$ cat src/rtl/servo_pwm_decoder_if.sv
// Result bundle of the servo PWM decoder.
// master drives the frame results, slave consumes them.
interface servo_pwm_decoder_if;
    logic [7:0] width;
    logic [8:0] period;
    logic       frame_valid;
    logic       err_width;
    logic       err_period;
    logic       locked;
    logic       signal_lost;
    logic [4:0] position;

    modport master (
        output width, period, frame_valid,
        output err_width, err_period,
        output locked, signal_lost, position
    );

    modport slave (
        input width, period, frame_valid,
        input err_width, err_period,
        input locked, signal_lost, position
    );
endinterface

$ cat src/rtl/servo_pwm_decoder.sv
// Servo PWM decoder: measures high width and rise-to-rise period per frame.
// Optional SERVO_DEC_POSITION_EN decodes position = width - MIN_HIGH.
module servo_pwm_decoder #(
    parameter int FRAME_CYCLES = 200,
    parameter int PERIOD_TOL   = 4,
    parameter int MIN_HIGH     = 5,
    parameter int MAX_HIGH     = 25
) (
    input  logic clk,
    input  logic rst,
    input  logic pwm_in,
    servo_pwm_decoder_if.master bus
);

    localparam logic [8:0] P_LO  = 9'(FRAME_CYCLES - PERIOD_TOL);
    localparam logic [8:0] P_HI  = 9'(FRAME_CYCLES + PERIOD_TOL);
    localparam logic [8:0] P_TMO = 9'(2 * FRAME_CYCLES);
    localparam logic [7:0] H_LO  = 8'(MIN_HIGH);
    localparam logic [7:0] H_HI  = 8'(MAX_HIGH);

    typedef enum logic [1:0] {IDLE, HIGH, LOW} state_t;

    state_t     state;
    logic       s1, s2, s3;
    logic [7:0] hcnt;
    logic [8:0] pcnt;
    logic [7:0] width_q;
    logic [8:0] period_q;
    logic       fv_q, ew_q, ep_q;
    logic       lock_q, lost_q;

    logic       rise, fall, tmo, close;
    logic       bad_w, bad_p;
    logic [7:0] hcnt_inc;
    logic [8:0] pcnt_inc;

    always_comb begin
        rise     = s2 & ~s3;
        fall     = ~s2 & s3;
        tmo      = (pcnt >= P_TMO);
        close    = (state == LOW) && rise;
        bad_w    = (hcnt < H_LO) || (hcnt > H_HI);
        bad_p    = (pcnt < P_LO) || (pcnt > P_HI);
        hcnt_inc = (hcnt == 8'hFF) ? hcnt : hcnt + 8'd1;
        pcnt_inc = (pcnt == 9'h1FF) ? pcnt : pcnt + 9'd1;
    end

    always_ff @(posedge clk or negedge rst) begin
        if (!rst) begin
            state    <= IDLE;
            s1       <= 1'b0;
            s2       <= 1'b0;
            s3       <= 1'b0;
            hcnt     <= '0;
            pcnt     <= '0;
            width_q  <= '0;
            period_q <= '0;
            fv_q     <= 1'b0;
            ew_q     <= 1'b0;
            ep_q     <= 1'b0;
            lock_q   <= 1'b0;
            lost_q   <= 1'b0;
        end else begin
            s1   <= pwm_in;
            s2   <= s1;
            s3   <= s2;
            fv_q <= 1'b0;
            unique case (state)
                IDLE: begin
                    if (rise) begin
                        state <= HIGH;
                        hcnt  <= 8'd1;
                        pcnt  <= 9'd1;
                    end
                end
                HIGH: begin
                    if (fall) begin
                        state <= LOW;
                        pcnt  <= pcnt_inc;
                    end else if (tmo) begin
                        state  <= IDLE;
                        lost_q <= 1'b1;
                        lock_q <= 1'b0;
                    end else begin
                        hcnt <= hcnt_inc;
                        pcnt <= pcnt_inc;
                    end
                end
                LOW: begin
                    // A rise on the timeout edge still closes the frame.
                    if (rise) begin
                        state    <= HIGH;
                        width_q  <= hcnt;
                        period_q <= pcnt;
                        ew_q     <= bad_w;
                        ep_q     <= bad_p;
                        lock_q   <= ~(bad_w | bad_p);
                        lost_q   <= 1'b0;
                        fv_q     <= 1'b1;
                        hcnt     <= 8'd1;
                        pcnt     <= 9'd1;
                    end else if (tmo) begin
                        state  <= IDLE;
                        lost_q <= 1'b1;
                        lock_q <= 1'b0;
                    end else begin
                        pcnt <= pcnt_inc;
                    end
                end
                default: state <= IDLE;
            endcase
        end
    end

`ifdef SERVO_DEC_POSITION_EN
    logic [4:0] pos_q;
    logic [7:0] pos_full;

    assign pos_full = hcnt - H_LO;

    always_ff @(posedge clk or negedge rst) begin
        if (!rst) begin
            pos_q <= '0;
        end else if (close && !bad_w && !bad_p) begin
            pos_q <= pos_full[4:0];
        end
    end

    assign bus.position = pos_q;
`else
    assign bus.position = 5'd0;
`endif

    assign bus.width       = width_q;
    assign bus.period      = period_q;
    assign bus.frame_valid = fv_q;
    assign bus.err_width   = ew_q;
    assign bus.err_period  = ep_q;
    assign bus.locked      = lock_q;
    assign bus.signal_lost = lost_q;

endmodule

$ cat src/flat_wrapper.sv
// flat-port wrapper written by rule: the top's interface ports become plain ports
module servo_pwm_decoder_flat 
#(
    parameter int FRAME_CYCLES = 200,
    parameter int PERIOD_TOL   = 4,
    parameter int MIN_HIGH     = 5,
    parameter int MAX_HIGH     = 25
)
  (clk, rst, pwm_in, bus_width, bus_period, bus_frame_valid, bus_err_width, bus_err_period, bus_locked, bus_signal_lost, bus_position);
  servo_pwm_decoder_if bus_i ();
  input  logic clk;
  input  logic rst;
  input  logic pwm_in;
  output wire logic [$bits(bus_i.width)-1:0] bus_width;
  output wire logic [$bits(bus_i.period)-1:0] bus_period;
  output wire logic [$bits(bus_i.frame_valid)-1:0] bus_frame_valid;
  output wire logic [$bits(bus_i.err_width)-1:0] bus_err_width;
  output wire logic [$bits(bus_i.err_period)-1:0] bus_err_period;
  output wire logic [$bits(bus_i.locked)-1:0] bus_locked;
  output wire logic [$bits(bus_i.signal_lost)-1:0] bus_signal_lost;
  output wire logic [$bits(bus_i.position)-1:0] bus_position;
  assign bus_width = bus_i.width;
  assign bus_period = bus_i.period;
  assign bus_frame_valid = bus_i.frame_valid;
  assign bus_err_width = bus_i.err_width;
  assign bus_err_period = bus_i.err_period;
  assign bus_locked = bus_i.locked;
  assign bus_signal_lost = bus_i.signal_lost;
  assign bus_position = bus_i.position;
  servo_pwm_decoder #(.FRAME_CYCLES(FRAME_CYCLES), .PERIOD_TOL(PERIOD_TOL), .MIN_HIGH(MIN_HIGH), .MAX_HIGH(MAX_HIGH)) u_core (.clk(clk), .rst(rst), .pwm_in(pwm_in), .bus(bus_i));
endmodule
$ cat config.mk
export PLATFORM = ihp-sg13g2
export DESIGN_NAME = servo_pwm_decoder_flat
export DESIGN_NICKNAME = d
export VERILOG_FILES = /design/src/rtl/servo_pwm_decoder_if.sv /design/src/rtl/servo_pwm_decoder.sv /design/src/flat_wrapper.sv
export SDC_FILE = /design/constraint.sdc
export NUM_CORES = 1
export LEC_CHECK = 0
export BUFFER_PORTS_ARGS = -buffer_cell sg13g2_buf_4
export CAP_MARGIN = 20
export CELL_PAD_IN_SITES_DETAIL_PLACEMENT = 0
export CELL_PAD_IN_SITES_GLOBAL_PLACEMENT = 1
export CORE_MARGIN = 17
export CORE_UTILIZATION = 46
export CTS_CLUSTER_SIZE = 5
export DETAILED_ROUTE_END_ITERATION = 16
export HOLD_SLACK_MARGIN = 0.05
export PLACE_DENSITY_LB_ADDON = 0.25
export SLEW_MARGIN = 10
export SYNTH_ARGS = -nofsm -noshare
export SYNTH_HDL_FRONTEND = slang
export SYNTH_SLANG_ARGS = --single-unit
export TNS_END_PERCENT = 50
$ cat constraint.sdc
create_clock -name clk -period 1.32 [get_ports clk]
set_input_delay 0.264 -clock clk [delete_from_list [all_inputs] [get_ports clk]]
set_output_delay 0.264 -clock clk [all_outputs]
set_load 0.01 [all_outputs]
==> metrics.csv, run 1 <==
stage,metric,value,unit
status,outcome,finished clean,
floorplan,I/O pin cnt,30,
floorplan,num rows,24,
sta,Worst Skew,0.009000,ns
yosys,Yosys top cell area share,54.30,%
placement,RD Place Congestion,0.4718,
sta,f_max,0.8308,GHz
drt,max layer used,Metal4,
pwr,Internal Power,2833,uW
critical_path,CP most frequent cell,o21ai_1,
drt,wire length on Metal3,2.999,mm
clocking,Clock Latency Late Sink,0.24,ns
critical_path,Worst setup EP type,flop,
hold_path,worst hold path endpoint,u_core.s1$_DFF_PN0_,
critical_path,Worst R2R End,u_core.hcnt[5]$_DFFE_PN0P_,
floorplan,Die ar.,0.01610,mm2
sta,Worst Hold Slack,0.1201,ns
pwr,leak pwr,0.2543,uW
grt,gr usage total,6.472,%
job,Max Cap Viol,0,
drt,WL Metal2,3.888,mm
placement,Place WS,0.1135,ns
pwr,Max rail drop VDD,6118,uV
grt,global route overflow,0,
floorplan,chip width,126.9,um
sta,Worst slew margin,90.41,%
final_layout,Fillers,479,
yosys,post-synthesis cell type count,31,
yosys,cell count after synthesis,234,
floorplan,Taps Inserted,0,
yosys,#FFs+latches synth,44,
floorplan,Initial Utilization,47.48,%
critical_path,CP Launch Type,flop,
clocking,CTS sink count,44,
pwr,Net Sw Frac,24.21,%
sta,max-slew violations,0,
final_layout,"Cell Count, Final, Fillers Out",295,
drt,Wirelength per Cell,23.66,um
floorplan,Die Y,126.9,um
drt,final antenna-violating net count,0,
yosys,Synth top cells by count,"dfrbpq_1 (44), o21ai_1 (31), a21oi_1 (20)",
grt,first-pass GRT wire length,11.69,mm
clocking,H-tree Lvls,3,
placement,number of port buffers,24,
sta,final worst slack,0.1164,ns
critical_path,WP buf/inv,1,
yosys,most common cell in the synthesized netlist,dfrbpq_1,
yosys,top post-synthesis cells by area,"dfrbpq_1 (54%), o21ai_1 (7.1%), a21oi_1 (4.6%), mux2_1 (4.6%), nand3_1 (3.0%)",
critical_path,CP max FO,8,
critical_path,Arrival @ worst endpoint,1.32,ns
hold_path,hold path depth,1,
yosys,Synth Cell Area,0.003970,mm2
clocking,post-cts sizing count,0,
clocking,Max Root-Sink Buffers,2,
clocking,"Reg clk slew, reported paths",0.04,ns
final_layout,n_diodes,0,
drt,total iterations of the first detailed-routing run,4,
yosys,Synth Flop Type,dfrbpq_1,
sta,final setup violation count,0,
critical_path,CP max-delay cell,dfrbpq_1,
pwr,Comb power frac,23.6,%
sta,measured slew at the worst slew-check pin,0.2405,ns
grt,vias in the first global route,1863,
grt,initial antenna violation count,0,
sta,period utilisation layout,91.18,%
critical_path,r2r startpoint,u_core.pcnt[5]$_DFFE_PN0P_,
hold_path,hold_sp,pwm_in,
sta,setup TNS,0,ns
final_layout,share of layout cells above drive strength 1,15.59,%
sta,Final Hold Fails,0,
drt,post-route DRC violation count,0,
critical_path,Worst EP required,1.44,ns
drt,Metal4 WL,91,um
drt,Via density,6.047,
sta,Final min period,1.204,ns
yosys,Syn Area/Cell,16.97,um2
hold_path,Hold Path Class,in -> reg,
drt,via total after detailed routing,1784,
sta,pins over their fanout limit,0,
yosys,post-synth top area cell,dfrbpq_1,
clocking,CTS tree,built,
clocking,root buffer cell,buf_4,
pwr,Seq pwr share,61.5,%
critical_path,reg2reg setup slack,0.12,ns
critical_path,"slowest stage delay, CP",0.21,ns
placement,placed cells,281,
critical_path,worst-path cell chain,or3_1 > a221oi_1 > buf_1 > a21oi_2 > o21ai_1 > o21ai_1,
critical_path,kind of critical path,reg -> reg,
placement,detailed placer's ending HPWL,5.263,mm
yosys,register area share after synthesis,54.30,%
drt,Starting DRT DRC Count,88,
final_layout,fin nets,296,
final_layout,Area Overhead vs Synth,16.82,%
grt,pin count of the biggest net entering global routing,9,
clocking,CTS buffer count,9,
pwr,PwrDens,806.1,mW/mm2
critical_path,cell class contributing the biggest share of worst-path delay,compound AO/OA/AOI/OAI gates,
yosys,Yosys warnings,1,
critical_path,worst r2r path cells,6,
pwr,clock power share,14.9,%
drt,final wirelength,6.979,mm
floorplan,core region area,0.008361,mm2
pwr,total power,3738,uW
clocking,# hold bufs at CTS,0,
sta,RSZ-0062 raised after global routing,false,
pwr,Switching Power,905.2,uW
-- final cells by class --
type | instances | area (um2) | share of cell area [%]
sequential | 44 | 2156 | 46.48
multi-input combinational | 157 | 1551 | 33.45
timing repair buffer | 59 | 649.6 | 14.01
clock buffer | 9 | 130.6 | 2.817
inverter | 17 | 92.53 | 1.995
tie | 5 | 36.29 | 0.7825
clock inverter | 4 | 21.77 | 0.4695
-- metrics by stage --
| stage | util, % | area [um2] |
|---|---|---|
| global route | 55.47 | 4638 |
| finish | 55.47 | 4638 |
| detailed placement | 53.54 | 4476 |
| floorplan | - | 3999 |
| global placement | 53.54 | 4476 |
| CTS | 55.36 | 4629 |
-- power groups by stage --
stage	Combinational, uW	Clock (uW)	Sequential (uW)
2_1_floorplan	520	0	2320
3_3_place_gp	871	0	2320
3_5_place_dp	876	0	2330
4_1_cts	882	582	2300
5_1_grt	980	628	2330
6_report	880	558	2300
-- layer usage --
| metal | track usage (%) | vias up |
|---|---|---|
| Metal1 | - | 969 |
| Metal2 | 16.51 | 790 |
| Metal3 | 10.13 | 25 |
| Metal4 | 0 | 0 |
| Metal5 | 0 | - |
-- how the worst max path moves through the flow --
stage | from | to | slack, ns | cells past startpoint
final | u_core.pcnt[5]$_DFFE_PN0P_ | u_core.hcnt[5]$_DFFE_PN0P_ | 0.12 | 6
after global routing | u_core.pcnt[5]$_DFFE_PN0P_ | u_core.pcnt[6]$_DFFE_PN0P_ | 0.001 | 6
after CTS | u_core.pcnt[5]$_DFFE_PN0P_ | u_core.pcnt[6]$_DFFE_PN0P_ | 0.11 | 6
after detailed placement | u_core.pcnt[5]$_DFFE_PN0P_ | u_core.pcnt[6]$_DFFE_PN0P_ | 0.11 | 6
after global placement | u_core.pcnt[5]$_DFFE_PN0P_ | u_core.pcnt[6]$_DFFE_PN0P_ | 0.14 | 6
after floorplan | u_core.pcnt[4]$_DFFE_PN0P_ | u_core.pcnt[6]$_DFFE_PN0P_ | 0.23 | 6
-- state kept, by name (all words and copies together), names as in the netlist --
name	cells
u_core.s2	1
u_core.bus.err_period	1
u_core.pcnt	9
u_core.bus.period	9
u_core.s1	1
u_core.s3	1
u_core.bus.width	8
u_core.bus.locked	1
u_core.bus.signal_lost	1
u_core.bus.frame_valid	1
u_core.hcnt	8
u_core.bus.err_width	1
u_core.state	2
-- logic make-up after synthesis --
family          count (synthesis)  synth area share, %
simple gates                   86                19.61
mux                            10                4.571
buf+inv                        32                6.444
compound gates                 61                14.90
flops                          44                54.30
other cells                     1               0.1828
-- placed cells by master (no fill, tap or decap), drive strengths merged, types with 5 or more instances in the layout --
| master | count |
|---|---|
| buf | 68 |
| dfrbpq | 44 |
| o21ai | 31 |
| inv | 21 |
| a21oi | 21 |
| nor2 | 16 |
| nand2 | 16 |
| nand3 | 13 |
| mux2 | 10 |
| nand4 | 9 |
| nand2b | 6 |
| and2 | 5 |
| nor3 | 5 |
| tielo | 5 |
-- timing repair --
item | 4_1_cts | 5_1_grt
endpoints found under the setup margin | 0 | 5
endpoints found under the hold margin | 0 | 0
setup buffers | 0 | 1
Power figures use the tool's default switching activity.
==> inputs of run 2 (changes only) <==
- SETUP_SLACK_MARGIN: not set -> 0.4
==> run 2 against run 1 <==
  * Clock skew grew 0.0018 ns
  * Via count up 6.6%
  * Flip-flop and latch count stayed put
  * Total power grew 3.8%
  * Critical path depth is 2 higher
  * Critical path type unchanged
  * Highest routed layer unchanged
==> metrics.csv, run 2 (synthesized netlist as in run 1, its figures left out) <==
stage,metric,value,unit
pwr,PwrDens,791.8,mW/mm2
placement,RD Place Congestion,0.5040,
critical_path,Worst R2R End,u_core.state[1]$_DFFE_PN0P_,
floorplan,I/O pin cnt,30,
critical_path,CP Depth,8,
sta,max-slew violations,0,
floorplan,Initial Utilization,47.48,%
critical_path,kind of critical path,reg -> reg,
critical_path,WP buf/inv,5,
critical_path,CP Launch Type,flop,
critical_path,Arrival @ worst endpoint,1.27,ns
critical_path,Worst Setup SP,u_core.pcnt[5]$_DFFE_PN0P_,
grt,Metal3 Use GR,10.53,%
grt,global route overflow,0,
drt,via total after detailed routing,1901,
pwr,Max rail drop VDD,5605,uV
clocking,CTS buffer count,9,
critical_path,cell class contributing the biggest share of worst-path delay,buffers and inverters,
sta,Worst Skew,0.01085,ns
floorplan,chip width,126.9,um
grt,initial antenna violation count,0,
clocking,Clock Latency Late Sink,0.24,ns
final_layout,n_diodes,0,
sta,Worst Hold Slack,0.1165,ns
critical_path,"slowest stage delay, CP",0.20,ns
drt,Via density,5.997,
floorplan,Die ar.,0.01610,mm2
sta,measured slew at the worst slew-check pin,0.2075,ns
clocking,# hold bufs at CTS,0,
floorplan,Taps Inserted,0,
final_layout,"most common cell after layout, fill and taps aside",buf_1,
final_layout,share of layout cells above drive strength 1,23.03,%
critical_path,reg2reg setup slack,0.17,ns
drt,final wirelength,7.217,mm
drt,final antenna-violating net count,0,
sta,pins over their fanout limit,0,
critical_path,CP max FO,4,
floorplan,Die Y,126.9,um
sta,Final Hold Fails,0,
status,outcome,finished clean,
sta,f_max,0.8674,GHz
critical_path,Worst setup EP type,flop,
sta,final worst slack,0.1672,ns
critical_path,CP most frequent cell,buf_1,
drt,post-route DRC violation count,0,
placement,detailed placer's ending HPWL,5.246,mm
critical_path,worst setup path endpoint,u_core.state[1]$_DFFE_PN0P_,
final_layout,Fillers,476,
sta,Final min period,1.153,ns
grt,Metal2 Use GR,17.07,%
critical_path,r2r startpoint,u_core.pcnt[5]$_DFFE_PN0P_,
grt,first-pass GRT wire length,11.89,mm
grt,gr usage total,6.710,%
pwr,leak pwr,0.2402,uW
final_layout,Area Overhead vs Synth,23.49,%
clocking,CTS tree,built,
sta,period utilisation layout,87.33,%
grt,Metal4 Usage GRT,0,%
floorplan,num rows,24,
floorplan,core region area,0.008361,mm2
clocking,"Reg clk slew, reported paths",0.05,ns
clocking,root buffer cell,buf_4,
drt,Starting DRT DRC Count,119,
final_layout,most frequent cells in the layout,"buf_1 (41), buf_4 (36), dfrbpq_1 (33)",
final_layout,fin nets,315,
clocking,Max Root-Sink Buffers,2,
critical_path,CP max-delay cell,or3_1,
clocking,CTS sink count,44,
job,Max Cap Viol,0,
placement,Place WS,0.1174,ns
sta,RSZ-0062 raised after global routing,true,
clocking,H-tree Lvls,3,
sta,final setup violation count,0,
grt,busiest grt layer,Metal2,
hold_path,Hold Path Class,in -> reg,
critical_path,Worst EP required,1.44,ns
placement,number of port buffers,24,
critical_path,worst r2r path cells,8,
sta,Worst slew margin,91.72,%
grt,pin count of the biggest net entering global routing,9,
sta,setup TNS,0,ns
drt,Wirelength per Cell,22.77,um
drt,total iterations of the first detailed-routing run,4,
grt,vias in the first global route,1978,
critical_path,worst-path cell chain,or3_1 > a221oi_1 > buf_1 > buf_1 > buf_1 > buf_1 > buf_2 > or2_2,
run 2: cell count changes in the layout (fill, tap and decap cells not counted), sizes merged:
| cell | delta |
|---|---|
| buf | +22 |
run 2: layout make-up:
type	count	area, um2	share of cell area [%]
Multi-Input combinational cell	157	1595	32.53
Clock buffer	12	152.4	3.109
Timing Repair Buffer	78	829.2	16.91
Tie cell	5	36.29	0.7402
Inverter	17	92.53	1.887
Sequential cell	44	2175	44.37
Clock inverter	4	21.77	0.4441
run 2: worst min-delay path by stage:
| stage | start | endpoint | slack (ns) | cells past startpoint |
|---|---|---|---|---|
| global placement | u_core.s1$_DFF_PN0_ | u_core.s2$_DFF_PN0_ | 0.18 | 0 |
| CTS | pwm_in | u_core.s1$_DFF_PN0_ | 0.11 | 1 |
| floorplan | u_core.s1$_DFF_PN0_ | u_core.s2$_DFF_PN0_ | 0.18 | 0 |
| finish | pwm_in | u_core.s1$_DFF_PN0_ | 0.12 | 1 |
| global route | pwm_in | u_core.s1$_DFF_PN0_ | 0.08 | 1 |
| detailed placement | u_core.s1$_DFF_PN0_ | u_core.s2$_DFF_PN0_ | 0.19 | 0 |
run 2: where the power goes:
part | internal, uW | switching, uW | total, uW
clock network | 285 | 307 | 592
registers | 2170 | 162 | 2340
logic | 469 | 484 | 953
total | 2930 | 953 | 3880
run 2: stage by stage:
step	power, uW	cells	util, %	instance area, um2
after global placement	3171	277	53.02	4433
final	3882	317	58.64	4903
after detailed placement	3176	277	53.02	4433
after global routing	4093	317	58.64	4903
after floorplan	2862	238	-	4048
after CTS	3866	314	58.07	4855
run 2: per-layer routing:
metal	vias up	routed length [um]
Metal5	-	0
Metal4	0	126
Metal3	24	3350
Metal2	872	3740
Metal1	1005	-
run 2: repair_timing:
item | CTS | global route
resized for setup | 19 | 8
setup buffers | 21 | 3
gates cloned | 0 | 0
setup endpoints to repair | 39 | 36
pin swaps | 11 | 6
==> inputs of run 3 (changes only) <==
- CORE_UTILIZATION: 46 -> 38
==> run 3 against run 2 <==
  * Critical path depth fell by 1
  * Cell count rose by 2.8%
  * Hold slack barely moved
  * Via count rose by 0.21%
  * Largest cell class unchanged
  * Total power rose by 1.5%
  * Flip-flop and latch count did not move
  * Setup slack improved by 0.027 ns
==> metrics.csv, run 3 (synthesized netlist as in run 1, its figures left out) <==
stage,metric,value,unit
status,outcome,finished clean,
drt,WL Metal2,3.658,mm
critical_path,Worst setup EP type,flop,
hold_path,Hold Path Class,in -> reg,
final_layout,"most common cell after layout, fill and taps aside",buf_1,
pwr,Max rail drop VDD,9903,uV
grt,gr usage total,5.677,%
drt,total iterations of the first detailed-routing run,5,
critical_path,CP max FO,7,
drt,via total after detailed routing,1905,
drt,Wirelength per Cell,22.32,um
critical_path,Arrival @ worst endpoint,1.23,ns
floorplan,Initial Utilization,39.70,%
sta,RSZ-0062 raised after global routing,true,
sta,max-slew violations,0,
pwr,leak pwr,0.3371,uW
critical_path,Worst EP required,1.42,ns
floorplan,Taps Inserted,0,
clocking,Clock Latency Late Sink,0.23,ns
sta,Worst Skew,0.009778,ns
grt,vias in the first global route,1904,
clocking,CTS buffer count,9,
sta,setup TNS,0,ns
grt,pin count of the biggest net entering global routing,9,
floorplan,Die Y,136.2,um
final_layout,share of layout cells above drive strength 1,25.46,%
floorplan,Die ar.,0.01855,mm2
sta,measured slew at the worst slew-check pin,0.2424,ns
sta,f_max,0.8885,GHz
grt,global route overflow,0,
floorplan,num rows,26,
clocking,"Reg clk slew, reported paths",0.05,ns
clocking,H-tree Lvls,3,
sta,final setup violation count,0,
drt,final antenna-violating net count,0,
sta,pins over their fanout limit,0,
placement,detailed placer's ending HPWL,5.135,mm
sta,Final Hold Fails,0,
clocking,Max Root-Sink Buffers,2,
floorplan,chip width,136.2,um
grt,initial antenna violation count,0,
final_layout,fin nets,324,
drt,Via density,5.844,
floorplan,core region area,0.01000,mm2
sta,Final min period,1.126,ns
sta,Worst slew margin,90.33,%
final_layout,n_diodes,0,
final_layout,most frequent cells in the layout,"buf_1 (45), buf_4 (37), dfrbpq_1 (32)",
drt,post-route DRC violation count,0,
final_layout,Area Overhead vs Synth,25.91,%
drt,final wirelength,7.276,mm
drt,Metal4 WL,138,um
job,Max Cap Viol,0,
clocking,root buffer cell,buf_4,
sta,period utilisation layout,85.27,%
clocking,CTS tree,built,
clocking,CTS sink count,44,
critical_path,kind of critical path,reg -> reg,
drt,Starting DRT DRC Count,121,
floorplan,I/O pin cnt,30,
placement,number of port buffers,24,
clocking,# hold bufs at CTS,0,
drt,wire length on Metal3,3.479,mm
critical_path,CP Launch Type,flop,
placement,RD Place Congestion,0.4685,
pwr,PwrDens,788.4,mW/mm2
sta,Worst Hold Slack,0.1165,ns
grt,first-pass GRT wire length,11.73,mm
## run 3: stage by stage
stage	util [%]	setup WS [ns]	instance area (um2)	std cells	power [uW]
after CTS	48.49	0.1972	4850	314	3883
after global routing	49.98	0.1207	4999	326	4167
after floorplan	-	0.2929	4048	238	2862
final	49.98	0.1945	4999	326	3941
after global placement	44.58	0.1573	4458	277	3193
after detailed placement	44.58	0.1288	4458	277	3197
## run 3: final timing paths
check / startpoint / endpoint / slack, ns / cells past startpoint
max: u_core.pcnt[5]$_DFFE_PN0P_ / u_core.pcnt[3]$_DFFE_PN0P_ / 0.19 / 7
min: pwm_in / u_core.s1$_DFF_PN0_ / 0.12 / 1
max reg2reg: u_core.pcnt[5]$_DFFE_PN0P_ / u_core.pcnt[3]$_DFFE_PN0P_ / 0.19 / 7
min reg2reg: u_core.s1$_DFF_PN0_ / u_core.s2$_DFF_PN0_ / 0.20 / 0
max in group asynchronous: rst / u_core.bus.width[3]$_DFFE_PN0P_ / 0.70 / 3
min in group asynchronous: rst / u_core.bus.width[1]$_DFFE_PN0P_ / 0.24 / 1
## run 3: layout make-up
cell class | instances | area (um2)
Timing Repair Buffer | 87 | 894.5
Fill cell | 600 | 5002
Multi-Input combinational cell | 157 | 1624
Tie cell | 5 | 36.29
Clock inverter | 4 | 21.77
Sequential cell | 44 | 2177
Inverter | 17 | 92.53
Clock buffer | 12 | 152.4
## run 3: where the power goes
part | internal (uW) | switching, uW
sequential | 2180 | 134
combinational | 506 | 526
clock | 285 | 311
## run 3: layer usage
metal / share of wire, % / global-route usage (%)
Metal2: 50 / 13.54
Metal3: 48 / 9.595
Metal4: 1.9 / 0
Metal5: 0 / 0
## run 3: critical path, cell delays in order, from the launching register on
cell and delay (ns):
dfrbpq_2 0.19, or3_1 0.21, a221oi_1 0.18, a21o_1 0.15, buf_8 0.09, buf_1 0.08
o21ai_1 0.06, o21ai_1 0.04
## run 3: what timing repair did
action / CTS / global route
gates cloned: 0 / 0
resized for setup: 16 / 16
pin swaps: 7 / 9
endpoints found under the setup margin: 40 / 39
setup buffers: 21 / 12
